===== src/rtl/pio_req_router_pkg.sv =====
// Shared definitions for the PIO request router: stream widths, tuser field
// offsets, FSM state encoding and the latched head record.
`ifndef PIO_REQ_ROUTER_DEFS
`define PIO_REQ_ROUTER_DEFS
`define PIO_DATA_W 64
`define PIO_USER_W 140
`define PIO_HEAD_W 132
`endif

package pio_req_router_pkg;

  localparam int USER_IS_WR   = 139;
  localparam int USER_BAR_HI  = 138;
  localparam int USER_BAR_LO  = 136;
  localparam int USER_ADDR_HI = 127;
  localparam int USER_ADDR_LO = 96;
  localparam int CC_HEAD_W    = 96;

  typedef enum logic [1:0] {
    ST_IDLE = 2'd0,
    ST_FWD  = 2'd1,
    ST_DROP = 2'd2
  } state_e;

  // Packed so that the struct image is exactly the m_axis head bus.
  typedef struct packed {
    logic                 is_wr;
    logic [2:0]           bar_id;
    logic [31:0]          addr;
    logic [CC_HEAD_W-1:0] cc_head;
  } head_t;

  function automatic head_t user_to_head(input logic [`PIO_USER_W-1:0] user);
    head_t h;
    h.is_wr   = user[USER_IS_WR];
    h.bar_id  = user[USER_BAR_HI:USER_BAR_LO];
    h.addr    = user[USER_ADDR_HI:USER_ADDR_LO];
    h.cc_head = user[CC_HEAD_W-1:0];
    return h;
  endfunction

endpackage


===== src/rtl/pio_req_router_if.sv =====
// Request stream bundle: one upstream AXI-S style port and CHANNEL_NUM
// downstream request channels.
interface pio_req_router_if #(
  parameter int CHANNEL_NUM = 8,
  parameter int DATA_W      = `PIO_DATA_W
);

  logic [DATA_W-1:0]                         s_axis_req_tdata;
  logic [`PIO_USER_W-1:0]                    s_axis_req_tuser;
  logic                                      s_axis_req_tlast;
  logic                                      s_axis_req_tvalid;
  logic                                      s_axis_req_tready;

  logic [CHANNEL_NUM-1:0][DATA_W-1:0]        m_axis_req_data;
  logic [CHANNEL_NUM-1:0][`PIO_HEAD_W-1:0]   m_axis_req_head;
  logic [CHANNEL_NUM-1:0]                    m_axis_req_last;
  logic [CHANNEL_NUM-1:0]                    m_axis_req_valid;
  logic [CHANNEL_NUM-1:0]                    m_axis_req_ready;

  // Router side.
  modport slave (
    input  s_axis_req_tdata, s_axis_req_tuser, s_axis_req_tlast, s_axis_req_tvalid,
    output s_axis_req_tready,
    output m_axis_req_data, m_axis_req_head, m_axis_req_last, m_axis_req_valid,
    input  m_axis_req_ready
  );

  // Requester / consumer side.
  modport master (
    output s_axis_req_tdata, s_axis_req_tuser, s_axis_req_tlast, s_axis_req_tvalid,
    input  s_axis_req_tready,
    input  m_axis_req_data, m_axis_req_head, m_axis_req_last, m_axis_req_valid,
    output m_axis_req_ready
  );

endinterface


===== src/rtl/pio_req_router_win_match.sv =====
// Combinational address-window decoder: compares one head against the whole
// window table and reports the lowest-index hit.
module pio_win_match #(
  parameter int CHANNEL_NUM = 8,
  parameter int ADDR_W      = 32,
  parameter int CHNL_W      = $clog2(CHANNEL_NUM)
) (
  input  logic [CHANNEL_NUM-1:0]             win_en,
  input  logic [CHANNEL_NUM-1:0][ADDR_W-1:0] win_base,
  input  logic [CHANNEL_NUM-1:0][ADDR_W-1:0] win_len,
  input  logic [CHANNEL_NUM-1:0][7:0]        win_mask,
  input  logic [2:0]                         bar_id,
  input  logic [ADDR_W-1:0]                  addr,
  output logic                               hit,
  output logic [CHNL_W-1:0]                  idx
);

  logic [CHANNEL_NUM-1:0] hit_vec;

  // The upper bound is formed one bit wider so a window at the top of the
  // address space cannot wrap around to low addresses; len = 0 is empty.
  always_comb begin
    for (int i = 0; i < CHANNEL_NUM; i++) begin
      hit_vec[i] = win_en[i] && win_mask[i][bar_id] &&
                   ({1'b0, addr} >= {1'b0, win_base[i]}) &&
                   ({1'b0, addr} <  ({1'b0, win_base[i]} + {1'b0, win_len[i]}));
    end
  end

  // Scanning downward lets the lowest matching index be the last one written.
  always_comb begin
    hit = 1'b0;
    idx = '0;
    for (int i = CHANNEL_NUM - 1; i >= 0; i--) begin
      if (hit_vec[i]) begin
        hit = 1'b1;
        idx = CHNL_W'(i);
      end
    end
  end

endmodule


===== src/rtl/pio_req_router.sv =====
// PIO request router: steers each upstream packet to one of CHANNEL_NUM
// downstream channels by address window, through a one-deep output slice.
module pio_req_router
  import pio_req_router_pkg::*;
#(
  parameter int CHANNEL_NUM = 8,
  parameter int DATA_W      = `PIO_DATA_W,
  parameter int ADDR_W      = 32,
  parameter int DEF_CHNL    = 0,
  parameter int DROP_MISS   = 0,
  localparam int CHNL_W     = $clog2(CHANNEL_NUM)
) (
  input  logic                clk,
  input  logic                rst_n,
  pio_req_router_if.slave     req,
  input  logic                cfg_wr_en,
  input  logic [CHNL_W-1:0]   cfg_idx,
  input  logic [ADDR_W-1:0]   cfg_base,
  input  logic [ADDR_W-1:0]   cfg_len,
  input  logic [7:0]          cfg_bar_mask,
  input  logic                cfg_en,
  output logic [15:0]         miss_cnt,
  output logic                drop_pulse
);

  // Window table
  logic [CHANNEL_NUM-1:0]             win_en;
  logic [CHANNEL_NUM-1:0][ADDR_W-1:0] win_base;
  logic [CHANNEL_NUM-1:0][ADDR_W-1:0] win_len;
  logic [CHANNEL_NUM-1:0][7:0]        win_mask;

  // NOTE: the window table is a handful of flops, not a RAM, so it is reset
  // like any other state; this also guarantees every window starts disabled.
  // NOTE: sequential state is always updated with non-blocking assignments.
  always_ff @(posedge clk or negedge rst_n) begin
    if (!rst_n) begin
      win_en   <= '0;
      win_base <= '0;
      win_len  <= '0;
      win_mask <= '0;
    end else if (cfg_wr_en && (int'(cfg_idx) < CHANNEL_NUM)) begin
      win_en[cfg_idx]   <= cfg_en;
      win_base[cfg_idx] <= cfg_base;
      win_len[cfg_idx]  <= cfg_len;
      win_mask[cfg_idx] <= cfg_bar_mask;
    end
  end

  // Incoming head decode
  head_t             in_head;
  logic [ADDR_W-1:0] in_addr;
  logic              unused_user_bits;

  assign in_head          = user_to_head(req.s_axis_req_tuser);
  assign in_addr          = ADDR_W'(in_head.addr);
  assign unused_user_bits = ^req.s_axis_req_tuser[USER_BAR_LO-1:USER_ADDR_HI+1];

  logic              match_hit;
  logic [CHNL_W-1:0] match_idx;

  pio_win_match #(
    .CHANNEL_NUM (CHANNEL_NUM),
    .ADDR_W      (ADDR_W),
    .CHNL_W      (CHNL_W)
  ) u_win_match (
    .win_en   (win_en),
    .win_base (win_base),
    .win_len  (win_len),
    .win_mask (win_mask),
    .bar_id   (in_head.bar_id),
    .addr     (in_addr),
    .hit      (match_hit),
    .idx      (match_idx)
  );

  // Output slice and upstream handshake
  logic              out_valid_q;
  logic [CHNL_W-1:0] out_chnl_q;
  logic [DATA_W-1:0] out_data_q;
  head_t             out_head_q;
  logic              out_last_q;
  logic              take_in;
  logic              accept;

  // The slice can take a beat when empty or when its current beat leaves.
  assign take_in               = !out_valid_q || req.m_axis_req_ready[out_chnl_q];
  assign req.s_axis_req_tready = rst_n && take_in;
  assign accept                = req.s_axis_req_tvalid && req.s_axis_req_tready;

  // Packet FSM
  state_e            state_q, state_d;
  logic [CHNL_W-1:0] lock_chnl_q, lock_chnl_d;
  head_t             head_q, head_d;
  logic [CHNL_W-1:0] beat_chnl;
  head_t             beat_head;
  logic              beat_drop;
  logic              first_miss;

  // NOTE: every output of this block gets a default first, so no path can
  // leave a signal unassigned and infer a latch.
  always_comb begin
    state_d     = state_q;
    lock_chnl_d = lock_chnl_q;
    head_d      = head_q;
    beat_chnl   = lock_chnl_q;
    beat_head   = head_q;
    beat_drop   = (state_q == ST_DROP);
    first_miss  = 1'b0;

    unique case (state_q)
      ST_IDLE: begin
        // Routing uses the registered table, so a same-cycle cfg write lands later.
        beat_head  = in_head;
        first_miss = !match_hit;
        beat_chnl  = match_hit ? match_idx : CHNL_W'(DEF_CHNL);
        beat_drop  = !match_hit && (DROP_MISS != 0);
        if (accept) begin
          lock_chnl_d = beat_chnl;
          head_d      = in_head;
          if (!req.s_axis_req_tlast) state_d = beat_drop ? ST_DROP : ST_FWD;
        end
      end
      ST_FWD, ST_DROP: begin
        if (accept && req.s_axis_req_tlast) state_d = ST_IDLE;
      end
      default: state_d = ST_IDLE;
    endcase
  end

  always_ff @(posedge clk or negedge rst_n) begin
    if (!rst_n) begin
      state_q     <= ST_IDLE;
      lock_chnl_q <= '0;
      head_q      <= '0;
    end else begin
      state_q     <= state_d;
      lock_chnl_q <= lock_chnl_d;
      head_q      <= head_d;
    end
  end

  always_ff @(posedge clk or negedge rst_n) begin
    if (!rst_n) begin
      out_valid_q <= 1'b0;
      out_chnl_q  <= '0;
      out_data_q  <= '0;
      out_head_q  <= '0;
      out_last_q  <= 1'b0;
    end else if (take_in) begin
      out_valid_q <= accept && !beat_drop;
      if (accept && !beat_drop) begin
        out_chnl_q <= beat_chnl;
        out_data_q <= req.s_axis_req_tdata;
        out_head_q <= beat_head;
        out_last_q <= req.s_axis_req_tlast;
      end
    end
  end

  // Data/head/last are broadcast; only the selected channel sees valid.
  always_comb begin
    for (int i = 0; i < CHANNEL_NUM; i++) begin
      req.m_axis_req_valid[i] = out_valid_q && (out_chnl_q == CHNL_W'(i));
      req.m_axis_req_data[i]  = out_data_q;
      req.m_axis_req_head[i]  = out_head_q;
      req.m_axis_req_last[i]  = out_last_q;
    end
  end

  // Statistics: drop_pulse lines up with the cycle the beat would have shown downstream.
  always_ff @(posedge clk or negedge rst_n) begin
    if (!rst_n) begin
      miss_cnt   <= '0;
      drop_pulse <= 1'b0;
    end else begin
      if (accept && first_miss && (miss_cnt != 16'hFFFF)) miss_cnt <= miss_cnt + 16'd1;
      drop_pulse <= accept && beat_drop && req.s_axis_req_tlast;
    end
  end

endmodule


===== src/flat_wrapper.sv =====
// flat-port wrapper written by rule: the top's interface ports become plain ports
module pio_req_router_flat import pio_req_router_pkg::*;
#(
  parameter int CHANNEL_NUM = 8,
  parameter int DATA_W      = `PIO_DATA_W,
  parameter int ADDR_W      = 32,
  parameter int DEF_CHNL    = 0,
  parameter int DROP_MISS   = 0,
  localparam int CHNL_W     = $clog2(CHANNEL_NUM)
)
  (clk, rst_n, cfg_wr_en, cfg_idx, cfg_base, cfg_len, cfg_bar_mask, cfg_en, miss_cnt, drop_pulse, req_s_axis_req_tdata, req_s_axis_req_tuser, req_s_axis_req_tlast, req_s_axis_req_tvalid, req_s_axis_req_tready, req_m_axis_req_data, req_m_axis_req_head, req_m_axis_req_last, req_m_axis_req_valid, req_m_axis_req_ready);
  pio_req_router_if #(.CHANNEL_NUM(CHANNEL_NUM), .DATA_W(DATA_W)) req_i ();
  input  logic clk;
  input  logic rst_n;
  input  logic cfg_wr_en;
  input  logic [CHNL_W-1:0] cfg_idx;
  input  logic [ADDR_W-1:0] cfg_base;
  input  logic [ADDR_W-1:0] cfg_len;
  input  logic [7:0] cfg_bar_mask;
  input  logic cfg_en;
  output logic [15:0] miss_cnt;
  output logic drop_pulse;
  input wire logic [$bits(req_i.s_axis_req_tdata)-1:0] req_s_axis_req_tdata;
  input wire logic [$bits(req_i.s_axis_req_tuser)-1:0] req_s_axis_req_tuser;
  input wire logic [$bits(req_i.s_axis_req_tlast)-1:0] req_s_axis_req_tlast;
  input wire logic [$bits(req_i.s_axis_req_tvalid)-1:0] req_s_axis_req_tvalid;
  output wire logic [$bits(req_i.s_axis_req_tready)-1:0] req_s_axis_req_tready;
  output wire logic [$bits(req_i.m_axis_req_data)-1:0] req_m_axis_req_data;
  output wire logic [$bits(req_i.m_axis_req_head)-1:0] req_m_axis_req_head;
  output wire logic [$bits(req_i.m_axis_req_last)-1:0] req_m_axis_req_last;
  output wire logic [$bits(req_i.m_axis_req_valid)-1:0] req_m_axis_req_valid;
  input wire logic [$bits(req_i.m_axis_req_ready)-1:0] req_m_axis_req_ready;
  assign req_i.s_axis_req_tdata = req_s_axis_req_tdata;
  assign req_i.s_axis_req_tuser = req_s_axis_req_tuser;
  assign req_i.s_axis_req_tlast = req_s_axis_req_tlast;
  assign req_i.s_axis_req_tvalid = req_s_axis_req_tvalid;
  assign req_s_axis_req_tready = req_i.s_axis_req_tready;
  assign req_m_axis_req_data = req_i.m_axis_req_data;
  assign req_m_axis_req_head = req_i.m_axis_req_head;
  assign req_m_axis_req_last = req_i.m_axis_req_last;
  assign req_m_axis_req_valid = req_i.m_axis_req_valid;
  assign req_i.m_axis_req_ready = req_m_axis_req_ready;
  pio_req_router #(.CHANNEL_NUM(CHANNEL_NUM), .DATA_W(DATA_W), .ADDR_W(ADDR_W), .DEF_CHNL(DEF_CHNL), .DROP_MISS(DROP_MISS)) u_core (.clk(clk), .rst_n(rst_n), .req(req_i), .cfg_wr_en(cfg_wr_en), .cfg_idx(cfg_idx), .cfg_base(cfg_base), .cfg_len(cfg_len), .cfg_bar_mask(cfg_bar_mask), .cfg_en(cfg_en), .miss_cnt(miss_cnt), .drop_pulse(drop_pulse));
endmodule

===== config.mk =====
export PLATFORM = asap7
export DESIGN_NAME = pio_req_router_flat
export DESIGN_NICKNAME = d
export VERILOG_FILES = /design/src/rtl/pio_req_router_pkg.sv /design/src/rtl/pio_req_router_if.sv /design/src/rtl/pio_req_router_win_match.sv /design/src/rtl/pio_req_router.sv /design/src/flat_wrapper.sv
export SDC_FILE = /design/constraint.sdc
export NUM_CORES = 2
export LEC_CHECK = 0
export ABC_AREA = 1
export BUFFER_PORTS_ARGS = -buffer_cell BUFx2_ASAP7_75t_R
export CAP_MARGIN = 20
export CORE_MARGIN = 3
export CORE_UTILIZATION = 25
export CORNER = TC
export CTS_CLUSTER_SIZE = 25
export DETAILED_ROUTE_END_ITERATION = 6
export PLACE_DENSITY_LB_ADDON = 0.05
export SYNTH_ARGS = -nofsm -noshare
export SYNTH_HDL_FRONTEND = slang
export SYNTH_SLANG_ARGS = --single-unit
export TNS_END_PERCENT = 5

===== constraint.sdc =====
# times in ps, capacitances in fF
create_clock -name clk -period 560 [get_ports clk]
set_input_delay 112 -clock clk [delete_from_list [all_inputs] [get_ports clk]]
set_output_delay 112 -clock clk [all_outputs]
set_load 2 [all_outputs]

===== asap7_excerpts/config.mk =====
# From asap7/config.mk (excerpt)
# A value set with ?= is a default, which the design's own settings replace.
export DONT_USE_CELLS          = *x1p*_ASAP7* *xp*_ASAP7*
export DONT_USE_CELLS          += SDF* ICG*
export IO_PLACER_H             ?= M4
export IO_PLACER_V             ?= M5
export PLACE_DENSITY ?= 0.60
export MIN_ROUTING_LAYER       ?= M2
export MIN_CLK_ROUTING_LAYER   ?= M4
export MAX_ROUTING_LAYER       ?= M7

===== asap7_excerpts/tech.lef =====
# From asap7/lef/asap7_tech_1x_201209.lef (excerpt)
LAYER M1
  TYPE ROUTING ;
  DIRECTION VERTICAL ;
  PITCH 0.036 ;
  WIDTH 0.018 ;
END M1
LAYER M2
  TYPE ROUTING ;
  DIRECTION HORIZONTAL ;
  WIDTH 0.018 ;
  PITCH 0.045 0.036 ;
END M2
LAYER M3
  TYPE ROUTING ;
  DIRECTION VERTICAL ;
  PITCH 0.036 ;
  WIDTH 0.018 ;
END M3
LAYER M4
  TYPE ROUTING ;
  DIRECTION HORIZONTAL ;
  PITCH 0.048 ;
  WIDTH 0.024 ;
END M4
LAYER M5
  TYPE ROUTING ;
  DIRECTION VERTICAL ;
  PITCH 0.048 ;
  WIDTH 0.024 ;
END M5
LAYER M6
  TYPE ROUTING ;
  DIRECTION HORIZONTAL ;
  PITCH 0.064 ;
  WIDTH 0.032 ;
END M6
LAYER M7
  TYPE ROUTING ;
  DIRECTION VERTICAL ;
  PITCH 0.064 ;
  WIDTH 0.032 ;
  TYPE ROUTING ;
  DIRECTION VERTICAL ;
END M7
# From asap7/lef/asap7sc7p5t_28_R_1x_220121a.lef (excerpt)
SITE asap7sc7p5t
  CLASS CORE ;
  SIZE 0.054 BY 0.270 ;
END asap7sc7p5t

===== asap7_excerpts/setRC.tcl =====
# From asap7/setRC.tcl (excerpt)
# Resistance in kohm and capacitance in fF, per um of wire. Final timing uses extracted values instead.
set_layer_rc -layer M2 -resistance 4.62311E-02 -capacitance 1.84542E-01
set_layer_rc -layer M3 -resistance 3.63251E-02 -capacitance 1.53955E-01
set_layer_rc -layer M4 -resistance 2.03083E-02 -capacitance 1.89434E-01
set_layer_rc -layer M5 -resistance 1.93005E-02 -capacitance 1.71593E-01
set_layer_rc -layer M6 -resistance 1.18619E-02 -capacitance 1.76146E-01
set_layer_rc -layer M7 -resistance 1.25311E-02 -capacitance 1.47030E-01
set_wire_rc -signal -resistance 3.23151E-02 -capacitance 1.73323E-01
set_wire_rc -clock -resistance 5.13971E-02 -capacitance 1.44549E-01

===== asap7_excerpts/cells.lib =====
/* Parts of the Liberty data used for synthesis and timing (excerpt, values as in the source).
   Cells: for some kinds of gate, the type with the most total area after synthesis. Some cells of
   the worst setup path after synthesis are included. Some of that path's arcs have their delay
   table, in full. Units and nominal conditions, the same in each file, are given once. Everything
   else is left out. */
/* asap7/lib/NLDM/asap7sc7p5t_INVBUF_RVT_TT_nldm_220122.lib.gz */
library (asap7sc7p5t_INVBUF_RVT_TT_nldm_211120) {
  delay_model : table_lookup;
  capacitive_load_unit (1,ff);
  leakage_power_unit : "1pW";
  time_unit : "1ps";
  voltage_unit : "1V";
  input_threshold_pct_fall : 50;
  input_threshold_pct_rise : 50;
  nom_temperature : 25;
  nom_voltage : 0.7;
  output_threshold_pct_fall : 50;
  output_threshold_pct_rise : 50;
  slew_lower_threshold_pct_fall : 10;
  slew_lower_threshold_pct_rise : 10;
  slew_upper_threshold_pct_fall : 90;
  slew_upper_threshold_pct_rise : 90;
  operating_conditions (PVT_0P7V_25C) {
    process : 1;
    temperature : 25;
    voltage : 0.7;
  }
  cell (BUFx2_ASAP7_75t_R) {
    area : 0.0729;
    leakage_power () {
      value : 136.426;
    }
    pin (Y) {
      direction : output;
      function : "A";
    }
    pin (A) {
      direction : input;
      capacitance : 0.534279;
    }
  }
}
/* asap7/lib/NLDM/asap7sc7p5t_OA_RVT_TT_nldm_211120.lib.gz */
library (asap7sc7p5t_OA_RVT_TT_nldm_211120) {
  lu_table_template (delay_template_7x7_x1) {
    variable_1 : input_net_transition;
    variable_2 : total_output_net_capacitance;
  }
  cell (OAI21x1_ASAP7_75t_R) {
    area : 0.11664;
    pin (Y) {
      direction : output;
      function : "(!A1 * !A2) + (!B)";
      timing () {
        related_pin : "A2";
        timing_sense : negative_unate;
        timing_type : combinational;
        cell_rise (delay_template_7x7_x1) {
          index_1 ("5, 10, 20, 40, 80, 160, 320");
          index_2 ("0.72, 1.44, 2.88, 5.76, 11.52, 23.04, 46.08");
          values ( \
            "10.3322, 13.1683, 18.7966, 29.9517, 52.2451, 96.7766, 185.788", \
            "11.6909, 14.5349, 20.1832, 31.3675, 53.6559, 98.1501, 187.188", \
            "14.1583, 17.2087, 22.8561, 34.0502, 56.3046, 100.952, 189.98", \
            "17.7709, 21.4119, 27.9083, 39.3948, 61.8334, 106.403, 195.057", \
            "22.9054, 27.3503, 35.5232, 49.1045, 72.5953, 117.166, 206.036", \
            "29.9966, 36.0839, 46.4939, 63.1631, 91.4179, 138.746, 228.205", \
            "40.5997, 48.6266, 61.9226, 83.4973, 119.041, 175.968, 270.975" \
          );
        }
      }
    }
    pin (A1) {
      direction : input;
      capacitance : 1.1124;
    }
    pin (A2) {
      direction : input;
      capacitance : 0.952497;
    }
    pin (B) {
      direction : input;
      capacitance : 1.25069;
    }
  }
}
/* asap7/lib/NLDM/asap7sc7p5t_SEQ_RVT_TT_nldm_220123.lib */
library (asap7sc7p5t_SEQ_RVT_TT_nldm_220123) {
  cell (DFFASRHQNx1_ASAP7_75t_R) {
    area : 0.37908;
    leakage_power () {
      value : 288.555;
    }
    pin (QN) {
      direction : output;
      function : "IQN";
    }
    pin (CLK) {
      direction : input;
      capacitance : 0.462899;
    }
    pin (D) {
      direction : input;
      capacitance : 0.561679;
    }
    pin (RESETN) {
      direction : input;
      capacitance : 0.73979;
    }
    pin (SETN) {
      direction : input;
      capacitance : 1.07945;
    }
    ff (IQN,IQNN) {
      clear : "!SETN";
      clocked_on : "CLK";
      next_state : "!D";
      preset : "!RESETN";
    }
  }
}
/* asap7/lib/NLDM/asap7sc7p5t_SIMPLE_RVT_TT_nldm_211120.lib.gz */
library (asap7sc7p5t_SIMPLE_RVT_TT_nldm_211120) {
  lu_table_template (delay_template_7x7_x1) {
    variable_1 : input_net_transition;
    variable_2 : total_output_net_capacitance;
  }
  cell (NAND2x1_ASAP7_75t_R) {
    area : 0.08748;
    leakage_power () {
      value : 91.2355;
    }
    pin (Y) {
      direction : output;
      function : "(!A) + (!B)";
    }
    pin (A) {
      direction : input;
      capacitance : 0.990183;
    }
    pin (B) {
      direction : input;
      capacitance : 0.990331;
    }
  }
  cell (NAND3x1_ASAP7_75t_R) {
    area : 0.16038;
    pin (Y) {
      direction : output;
      function : "(!A) + (!B) + (!C)";
      timing () {
        related_pin : "A";
        timing_sense : negative_unate;
        timing_type : combinational;
        cell_rise (delay_template_7x7_x1) {
          index_1 ("5, 10, 20, 40, 80, 160, 320");
          index_2 ("0.72, 1.44, 2.88, 5.76, 11.52, 23.04, 46.08");
          values ( \
            "9.71966, 12.912, 18.8652, 30.5001, 53.3119, 98.8595, 189.72", \
            "11.3583, 14.5689, 20.5383, 32.164, 55.0743, 100.603, 191.537", \
            "14.7133, 18.0417, 23.9237, 35.6687, 58.6012, 104.261, 195.142", \
            "19.5648, 24.0707, 31.2752, 42.906, 65.9822, 111.641, 202.353", \
            "26.5567, 32.7135, 42.4809, 57.1738, 81.1488, 126.105, 217.32", \
            "37.1159, 45.3909, 58.5854, 78.8915, 109.682, 156.915, 247.111", \
            "53.4561, 64.2984, 82.1594, 109.106, 151.982, 214.241, 308.337" \
          );
        }
      }
    }
    pin (A) {
      direction : input;
      capacitance : 1.29358;
    }
    pin (B) {
      direction : input;
      capacitance : 1.26033;
    }
    pin (C) {
      direction : input;
      capacitance : 1.208;
    }
  }
  cell (NOR2x1_ASAP7_75t_R) {
    area : 0.08748;
    leakage_power () {
      value : 82.0628;
    }
    pin (Y) {
      direction : output;
      function : "(!A * !B)";
    }
    pin (A) {
      direction : input;
      capacitance : 1.00136;
    }
    pin (B) {
      direction : input;
      capacitance : 1.01718;
    }
  }
  cell (NOR3x1_ASAP7_75t_R) {
    area : 0.16038;
    pin (Y) {
      direction : output;
      function : "(!A * !B * !C)";
      timing () {
        related_pin : "A";
        timing_sense : negative_unate;
        timing_type : combinational;
        cell_fall (delay_template_7x7_x1) {
          index_1 ("5, 10, 20, 40, 80, 160, 320");
          index_2 ("0.72, 1.44, 2.88, 5.76, 11.52, 23.04, 46.08");
          values ( \
            "8.58032, 11.1564, 16.043, 25.5269, 44.2726, 81.6676, 156.349", \
            "10.2442, 12.7289, 17.6523, 27.2404, 45.995, 83.386, 158.09", \
            "13.0715, 16.1143, 21.1043, 30.5789, 49.514, 86.8554, 161.565", \
            "17.0193, 21.0426, 27.5127, 37.5618, 56.3144, 93.729, 168.52", \
            "22.5826, 27.9896, 36.6271, 50.0996, 70.816, 108.484, 182.961", \
            "30.4854, 37.734, 49.5325, 68.0397, 95.2895, 137.513, 212.026", \
            "41.9289, 51.8092, 67.1664, 92.5135, 130.158, 186.132, 269.703" \
          );
        }
      }
    }
    pin (A) {
      direction : input;
      capacitance : 1.31584;
    }
    pin (B) {
      direction : input;
      capacitance : 1.27821;
    }
    pin (C) {
      direction : input;
      capacitance : 1.2352;
    }
  }
}

* Word level (Yosys, flattened, before mapping)
Index checks and enable logic that the tools add are counted.
Operators by class: equality and inequality tests 13, add/subtract/negate cells 9, mux-type cells 53, reduce and logical (&&, ||, !) cells 51, order comparisons 20
Operator list (count):
- 256-bit bitwise mux | 2
- 32-bit by 32-bit adder with 33-bit output | 8
- 32-bit by 33-bit < comparator with 1-bit output | 8
- 32-bit greater-or-equal comparator | 8
- 132-bit two-way mux | 1
- 32-bit demux with 3-bit select | 1
- 64-bit bitwise mux | 1
- 1-bit logical AND | 41
- 32-bit two-way mux | 1
- 3-bit two-way mux | 10
- 1-bit binary-select mux with 3-bit select | 9
- 8-bit demux with 3-bit select | 1
- 1-bit two-way mux | 20
- 16-bit by 1-bit adder with 16-bit output, second input constant | 1
- 16-bit inequality test, second input constant | 1
- 3-bit equality test, second input constant | 4
- 3-bit by 4-bit < comparator with 1-bit output, second input constant | 3
- 8-bit bitwise mux | 1
- 8-bit two-way mux | 1
- 3-bit by 2-bit equality test with 1-bit output, second input constant | 2
- 2-bit two-way mux | 3
- 2-bit by 1-bit inequality test with 1-bit output, second input constant | 2
- 2-bit one-hot mux with 2 select lines | 1
- 2-bit AND reduction | 2
- other kinds (12) | 14
Word-level totals: logic and storage cells 187, input port bits 293, output and inout bits 1602, register bits 939

* Logic depth before layout (Yosys ltp)
depth in word-level cells 17, mapped depth 27, gate-level depth less buffers 25

* By module
A second synthesis with hierarchy kept.
Second synthesis, totals: cells, all modules 11667, area total of the unflattened synthesis 1300.259 um^2
Modules (own cells, without submodules):
- pio_req_router | cells each 5706, times used 1, area an instance 717.394 um^2
- pio_win_match | cells each 5961, times used 1, area an instance 582.865 um^2

* Worst setup path before layout
No wires, ideal clock.
kind flip-flop to flip-flop, start register u_core.win_base[64] (netlist name), end register u_core.miss_cnt[12], clock period less this slack 610.6 ps, required time 539.3 ps, arrival 589.9 ps, cell stages (with the launch flop) 27, setup time 20.7 ps, path slack -50.6 ps, path buffers 2, cells stage by stage DFFASRHQNx1 > BUFx2 > NOR2x1 > INVx1 > FAx1 > NAND2x1 > AOI21x1 > NAND3x1 > AOI21x1 > NOR2x1 > XOR2x2 > NOR2x1 > INVx1 > AOI21x1 > NAND2x1 > INVx1 > AOI21x1 > NOR2x1 > OAI21x1 > NAND2x1 > AOI21x1 > NOR3x1 > NAND3x1 > NOR2x1 > BUFx6f > AND2x2 > NOR2x2
On the way: word-level cells in the longest chain between the ends 10
Ends and longest elaborated chain:
- from (decl) | line pio_req_router.sv:28 | logic [CHANNEL_NUM-1:0][ADDR_W-1:0] win_base;
- from (signal, indexed assignment) | line pio_req_router.sv:43 | win_base[cfg_idx] <= cfg_base;
- 32-bit by 32-bit adder with 33-bit output / 32-bit greater-or-equal comparator (equally long branches) | line pio_req_router_win_match.sv:26, pio_req_router_win_match.sv:25
- 32-bit by 33-bit < comparator with 1-bit output / 1-bit logical AND (equally long branches) | line pio_req_router_win_match.sv:26, pio_req_router_win_match.sv:24
- 1-bit logical AND (*) | line pio_req_router_win_match.sv:25 | ({1'b0, addr} >= {1'b0, win_base[i]}) &&
- 1-bit two-way mux (*) (3 in series) | line pio_req_router_win_match.sv:35 | if (hit_vec[i]) begin
- 1-bit zero test (*) | line pio_req_router.sv:114 | first_miss = !match_hit;
- 1-bit two-way mux (*) | line pio_req_router.sv:110 | unique case (state_q)
- 1-bit logical AND (*) (2 in series) | line pio_req_router.sv:176 | if (accept && first_miss && (miss_cnt != 16'hFFFF)) miss_cnt <= miss_cnt + 16'd1;
- to (signal assigned) | line pio_req_router.sv:176
- to (decl) | line pio_req_router.sv:22 | output logic [15:0] miss_cnt,
Mark *: on every way between the ends. The rest lies on a longest branch, timed or not. A chain may end at the register's enable or synchronous reset.

* Final worst setup path
start register u_core.win_len[32] (netlist name), end register u_core.miss_cnt[11]
On the way: word-level cells in the longest chain between the ends 9
Ends and longest elaborated chain:
- from (decl) | line pio_req_router.sv:29 | logic [CHANNEL_NUM-1:0][ADDR_W-1:0] win_len;
- from (signal, indexed assignment) | line pio_req_router.sv:44 | win_len[cfg_idx] <= cfg_len;
- 32-bit by 32-bit adder with 33-bit output | line pio_req_router_win_match.sv:26 | ({1'b0, addr} < ({1'b0, win_base[i]} + {1'b0, win_len[i]}));
- 32-bit by 33-bit < comparator with 1-bit output | line pio_req_router_win_match.sv:26
- 1-bit logical AND | line pio_req_router_win_match.sv:25
- 1-bit two-way mux (2 in series) | line pio_req_router_win_match.sv:35
- 1-bit zero test | line pio_req_router.sv:114
- 1-bit two-way mux | line pio_req_router.sv:110
- 1-bit logical AND (2 in series) | line pio_req_router.sv:176
Every way passes these cells.

* Cells and area after synthesis, for the excerpt's cell types
Cells by type:
- DFFASRHQNx1 | count 937, area of all instances 355.198 um^2
- BUFx2 | count 1769, area of all instances 128.960 um^2
- NOR2x1 | count 1413, area of all instances 123.609 um^2
- NAND2x1 | count 958, area of all instances 83.806 um^2
- OAI21x1 | count 645, area of all instances 75.233 um^2
- NAND3x1 | count 134, area of all instances 21.491 um^2
- NOR3x1 | count 95, area of all instances 15.236 um^2
- types not in the excerpt (38) | count 5033, area of all instances 466.341 um^2
- total | count 10984, area of all instances 1269.874 um^2

* Slew, load and delay along the worst setup path after synthesis
No wires, ideal clock.
Start of the path: kind flip-flop to flip-flop, clock arrival at the launching flip-flop 0.0 ps
Arc by arc:
- DFFASRHQNx1 | arc CLK to QN, edge in and out rise to fall, input slew 0.0 ps, fanout 1, load capacitance 0.53 fF, arc delay 49.1 ps, arrival at the output 49.1 ps
- BUFx2 | arc A to Y, edge in and out fall to fall, input slew 19.5 ps, fanout 5, load capacitance 5.35 fF, arc delay 31.1 ps, arrival at the output 80.2 ps
- NOR2x1 | arc B to Y, edge in and out fall to rise, input slew 22.4 ps, fanout 3, load capacitance 2.60 fF, arc delay 21.2 ps, arrival at the output 101.4 ps
- INVx1 | arc A to Y, edge in and out rise to fall, input slew 31.5 ps, fanout 1, load capacitance 1.49 fF, arc delay 16.2 ps, arrival at the output 117.6 ps
- FAx1 | arc CI to CON, edge in and out fall to rise, input slew 17.6 ps, fanout 4, load capacitance 3.57 fF, arc delay 45.1 ps, arrival at the output 162.7 ps
- NAND2x1 | arc A to Y, edge in and out rise to fall, input slew 86.4 ps, fanout 1, load capacitance 0.96 fF, arc delay 18.0 ps, arrival at the output 180.7 ps
- AOI21x1 | arc A2 to Y, edge in and out fall to rise, input slew 18.9 ps, fanout 5, load capacitance 4.81 fF, arc delay 30.0 ps, arrival at the output 210.7 ps
- NAND3x1 | arc A to Y, edge in and out rise to fall, input slew 48.4 ps, fanout 3, load capacitance 3.55 fF, arc delay 26.5 ps, arrival at the output 237.2 ps
- AOI21x1 | arc A2 to Y, edge in and out fall to rise, input slew 34.8 ps, fanout 3, load capacitance 2.96 fF, arc delay 26.8 ps, arrival at the output 264.0 ps
- NOR2x1 | arc B to Y, edge in and out rise to fall, input slew 35.4 ps, fanout 1, load capacitance 0.92 fF, arc delay 15.6 ps, arrival at the output 279.6 ps
- XOR2x2 | arc A to Y, edge in and out fall to rise, input slew 19.4 ps, fanout 5, load capacitance 4.54 fF, arc delay 44.4 ps, arrival at the output 324.0 ps
- NOR2x1 | arc B to Y, edge in and out rise to fall, input slew 25.7 ps, fanout 2, load capacitance 1.72 fF, arc delay 17.2 ps, arrival at the output 341.2 ps
- (+3 left out)
- INVx1 | arc A to Y, edge in and out rise to fall, input slew 23.8 ps, fanout 1, load capacitance 1.11 fF, arc delay 12.6 ps, arrival at the output 401.7 ps
- AOI21x1 | arc A1 to Y, edge in and out fall to rise, input slew 13.5 ps, fanout 1, load capacitance 1.02 fF, arc delay 13.0 ps, arrival at the output 414.8 ps
- NOR2x1 | arc B to Y, edge in and out rise to fall, input slew 17.4 ps, fanout 1, load capacitance 0.95 fF, arc delay 12.0 ps, arrival at the output 426.7 ps
- OAI21x1 | arc A2 to Y, edge in and out fall to rise, input slew 13.6 ps, fanout 1, load capacitance 0.99 fF, arc delay 13.7 ps, arrival at the output 440.4 ps
- NAND2x1 | arc B to Y, edge in and out rise to fall, input slew 18.0 ps, fanout 1, load capacitance 0.96 fF, arc delay 10.7 ps, arrival at the output 451.1 ps
- AOI21x1 | arc A2 to Y, edge in and out fall to rise, input slew 12.2 ps, fanout 3, load capacitance 2.92 fF, arc delay 20.8 ps, arrival at the output 472.0 ps
- NOR3x1 | arc A to Y, edge in and out rise to fall, input slew 32.8 ps, fanout 2, load capacitance 1.88 fF, arc delay 21.1 ps, arrival at the output 493.1 ps
- NAND3x1 | arc A to Y, edge in and out fall to rise, input slew 30.0 ps, fanout 1, load capacitance 1.02 fF, arc delay 18.8 ps, arrival at the output 511.9 ps
- NOR2x1 | arc B to Y, edge in and out rise to fall, input slew 24.5 ps, fanout 2, load capacitance 2.41 fF, arc delay 19.5 ps, arrival at the output 531.4 ps
- BUFx6f | arc A to Y, edge in and out fall to fall, input slew 23.0 ps, fanout 10, load capacitance 7.88 fF, arc delay 25.8 ps, arrival at the output 557.2 ps
- AND2x2 | arc B to Y, edge in and out fall to fall, input slew 13.9 ps, fanout 1, load capacitance 1.93 fF, arc delay 23.2 ps, arrival at the output 580.4 ps
- NOR2x2 | arc A to Y, edge in and out fall to rise, input slew 11.6 ps, fanout 1, load capacitance 0.56 fF, arc delay 9.5 ps, arrival at the output 589.9 ps
End of the path: arrival 589.9 ps, required time 539.3 ps, path slack -50.6 ps

==> run summary <==
The internal power of the cells totals 0.00946 W. The wire length of the first global-routing pass was 84600 um; the minimum clock period after layout was 648 ps. The routed layout has 114791 vias.

The logs give 12.7% for the global routing usage summed across all routing layers and 4 for the maximum buffer depth of the clock tree. The critical path runs through a total of 27 cells. After synthesis, the mean cell area works out to 0.116 um2. Buffers placed on the I/O ports in this run total 1885. In the layout the commonest cells are 2005 x BUFx2, 1870 x BUFx3, 1408 x NOR2x1. In the final design database the tool counted 14532 nets. M4 routed wirelength: 6470 um. Broken down by cell family, the worst path's largest delay share belongs to simple AND/OR/NAND/NOR gates. The length of routed M3 wiring is 30700 um. TritonCTS built the clock tree. The flip-flop and latch count after synthesis was 937.

The die outline area is 0.00597 mm2, and the clock transition at the register clock pins on the worst setup and hold paths after CTS is 16 ps. The synthesized netlist contains 45 unique library cells. The number of DRC markers after the initial detailed-route iteration is 2084. The delay of the slowest critical-path stage was 64 ps; the boundary pin count was 1895.

The initial cell density of the core came out at 25.1%. The setup path with the least slack is of type reg2reg. The flow ran to the end, but the final reports show violations. The critical path starts at u_core.win_len[32]$_DFFE_PN0P_. Of the total power, registers draw 16.5%.

Dividing total power by cell area gives a power density of 11500 mW/mm2. The tools report the final max-slew violation count as 0. The post-route cell area is 0.00158 mm2, and the part of the total power dissipated in the clock network is 12.9%.

The repair_antennas step left the layout with diodes totalling 0. Across the routed clock network, the largest skew measured is 18.0 ps. The area of the mapped netlist is 0.00127 mm2, and the fraction of layout cells with a size suffix above 1 is 38.9%. The largest total area in the synthesized netlist belongs to DFFASRHQNx1.

The clock tree synthesis step divided the H-tree into 3 levels. Setup repair after global routing could not meet its margin everywhere. The tools report the nature of the critical path endpoint as a flop. The logs give 73 for the number of clock buffers inserted by TritonCTS and 25600 um for the M2 layer wirelength in the final routing.

The number of cells on the worst reg-to-reg path works out to 27. The sort of element at the start of the critical path was a flop. The run gives 56500 um as the post-detailed-placement half-perimeter wirelength. Counting stages on the worst path, the most repeated cell is NOR2x1. Transition time of the tightest slew-check pin: 277 ps. The most used flip-flop cell after synthesis is DFFASRHQNx1.

The total count of hold-check failures in the final report came out at 0. Timing would allow up to 1.54 GHz. After global routing the overflow that remains totals 0.

The tools report the launching point of the worst reg2reg path as u_core.win_len[32]$_DFFE_PN0P_. The critical path contains buffers and inverters numbering 7 combined. In this run, the combinational gates consume 70.6% of the power.

In this run the worst path has a maximum fanout of 5. OpenSTA, run right after detailed placement, puts the worst setup slack at -116 ps. The tools report the number of standard-cell rows in the floorplan as 263.

The worst-skew pair later-pin latency came out at 130 ps. Of the post-synthesis cell area, the dominant cell type holds 28.0%. Summed over all nets, the switching power comes to 0.00864 W. Max-cap violations in this run came to 0. After layout, the worst path uses 116% of the clock period. The post-detailed-route via-to-cell ratio was 7.62; the core occupancy in the finished layout was 31.2%. Compared with the post-synthesis result, the final layout area differs by 24.3%.

In the synthesized netlist the async set-or-reset flop fraction comes to 100%. The floorplan die height was 77.3 um; the number of iterations in the first detailed-routing pass was 4. The worst hold path begins at req_s_axis_req_tdata[52]. Type of the tightest min-delay check: in2reg. Instance count along the most critical hold path: 2. The cell with the biggest individual delay on the critical path is DFFASRHQNx1.

Number of global-route vias before repair: 97723. The share of the Yosys chip area taken by registers is 28.0%. Once detail routing completed, the nets flagged for antenna violations numbered 0. The static leakage was 1230 nW; the routed length per instance was 4.40 um. The run gives 22 as the final count of negative-setup-slack endpoints.

The logs give 27.5 ps for the final hold slack and 0.00506 mm2 for the core region area. The weighted congestion reported at the end of routability-driven placement is 0.634, and the switching part of the total power is 47.7%. The post-place instance area was 0.00153 mm2; the peak ir drop on the vdd network was 0.00575 V.

At the worst endpoint, the arrival time is 761 ps. Die boundary width: 77.3 um. The total detailed-routing wirelength was 66300 um; the normalized max-slew margin was 13.5%. The run gives -88.1 ps as the worst path setup slack after routing. The total clock sinks came out at 937. After detailed routing, the number of remaining DRC violations is 0.

In this run the clock root is driven by a BUFx16f. The checks that failed: setup timing. In the synthesized netlist, the number of instances is 10984.

For the worst setup path, the data required time is 673 ps. Entering global routing, the biggest net connects 127 pins. Count of yosys warnings during synthesis: 1. Leading cell type in the layout, fill and taps excluded: BUFx2. Yosys attributes the largest share of cell area to DFFASRHQNx1 28%, BUFx2 10%, NOR2x1 9.7%.
==> final timing paths <==
check                                                             end  slack [ps]
setup / recovery                      u_core.miss_cnt[11]$_DFFE_PN0P_         -88
hold / removal                      u_core.out_data_q[52]$_DFFE_PN0P_          27
setup reg to reg                      u_core.miss_cnt[11]$_DFFE_PN0P_         -88
hold reg to reg            u_core.req.m_axis_req_head[71]$_DFFE_PN0P_          54
max in group asynchronous           u_core.out_data_q[18]$_DFFE_PN0P_         247
min in group asynchronous             u_core.win_len[217]$_DFFE_PN0P_          74
==> synth_stat cells, types with 95 or more instances <==
master	count
OAI21x1	645
NAND3x1	134
AO21x1	956
AO221x1	148
XNOR2x2	137
DFFASRHQNx1	937
NOR2x1	1413
AND3x1	262
BUFx2	1769
AOI21x1	707
NAND2x1	958
AND2x2	365
XOR2x2	338
OA21x2	332
INVx1	1315
NOR3x1	95
==> per-stage QoR <==
| stage | power [W] | TNS, ps | instances |
|---|---|---|---|
| global placement | 0.0158 | -2419 | 14819 |
| finish | 0.0181 | -1605 | 15071 |
| global route | 0.0188 | -2303 | 15071 |
| CTS | 0.0182 | -1956 | 15066 |
| floorplan | 0.0119 | -661 | 11920 |
| detailed placement | 0.0158 | -2209 | 14819 |
==> power groups by stage <==
stage	Clock [W]	Sequential (W)	Combinational, W
after floorplan	0	0.00303	0.00884
after global placement	0	0.00303	0.0128
after detailed placement	0	0.00303	0.0128
after CTS	0.00237	0.00300	0.0129
after global routing	0.00243	0.00303	0.0133
final	0.00233	0.00299	0.0128
==> flip-flops by register name, summed over array words and instances (netlist names) <==
signal / cells
u_core.win_base: 256
u_core.win_len: 256
u_core.head_q: 132
u_core.req.m_axis_req_head: 132
u_core.out_data_q: 64
u_core.win_mask: 64
u_core.miss_cnt: 16
u_core.win_en: 8
u_core.lock_chnl_q: 3
u_core.out_chnl_q: 3
u_core.out_last_q: 1
u_core.out_valid_q: 1
u_core.state_q: 1
==> cell families after synthesis <==
group / synth area share [%]
AOI/OAI and AO/OA: 25.2
xor gates and xnor gates: 6.03
adders and majority gates: 0.501
buffers and inverters: 15.3
DFF: 28.0
other: 0.00689
and+or+nand+nor: 25.0
==> timing repair <==
item | 4_1_cts | 5_1_grt
endpoints found under the setup margin | 22 | 22
pin swaps | 17 | 10
hold buffers | 117 | 0
cloned | 1 | 0
gates resized for setup | 4 | 4
hold endpoints to repair | 166 | 0
setup buffers | 5 | 2
==> layout make-up <==
type                    count  area [um2]
fillers                 24835        3480
multi-input cells        6873         720
flip-flops and latches    937         355
repair buffers           4083         342
inverters                1325        58.2
tie cells                 938        41.0
clock buffers              96        35.3
well taps                 791        23.1
clock inverters            28        2.87
==> worst register-to-register path, delay by kind of cell, from the launching register on <==
kind,cells,stage delay (ps)
and+or+nand+nor,11,208
AOI/OAI and AO/OA,7,143
xor gates and xnor gates,1,33
adders and majority gates,1,37
DFF,1,64
buffers and inverters,7,154
==> layer usage <==
layer / vias to the layer above / share of wire, % / global-route usage (%)
M3: 7249 / 46 / 25.3
M5: 28 / 5.2 / 3.71
M1: 39452 / - / -
M4: 1541 / 9.8 / 4.49
M6: 2 / 0.16 / 0.173
M7: - / 0.032 / 0.0358
M2: 66519 / 39 / 28.3
No activity file was read; power rests on OpenSTA's default activity.
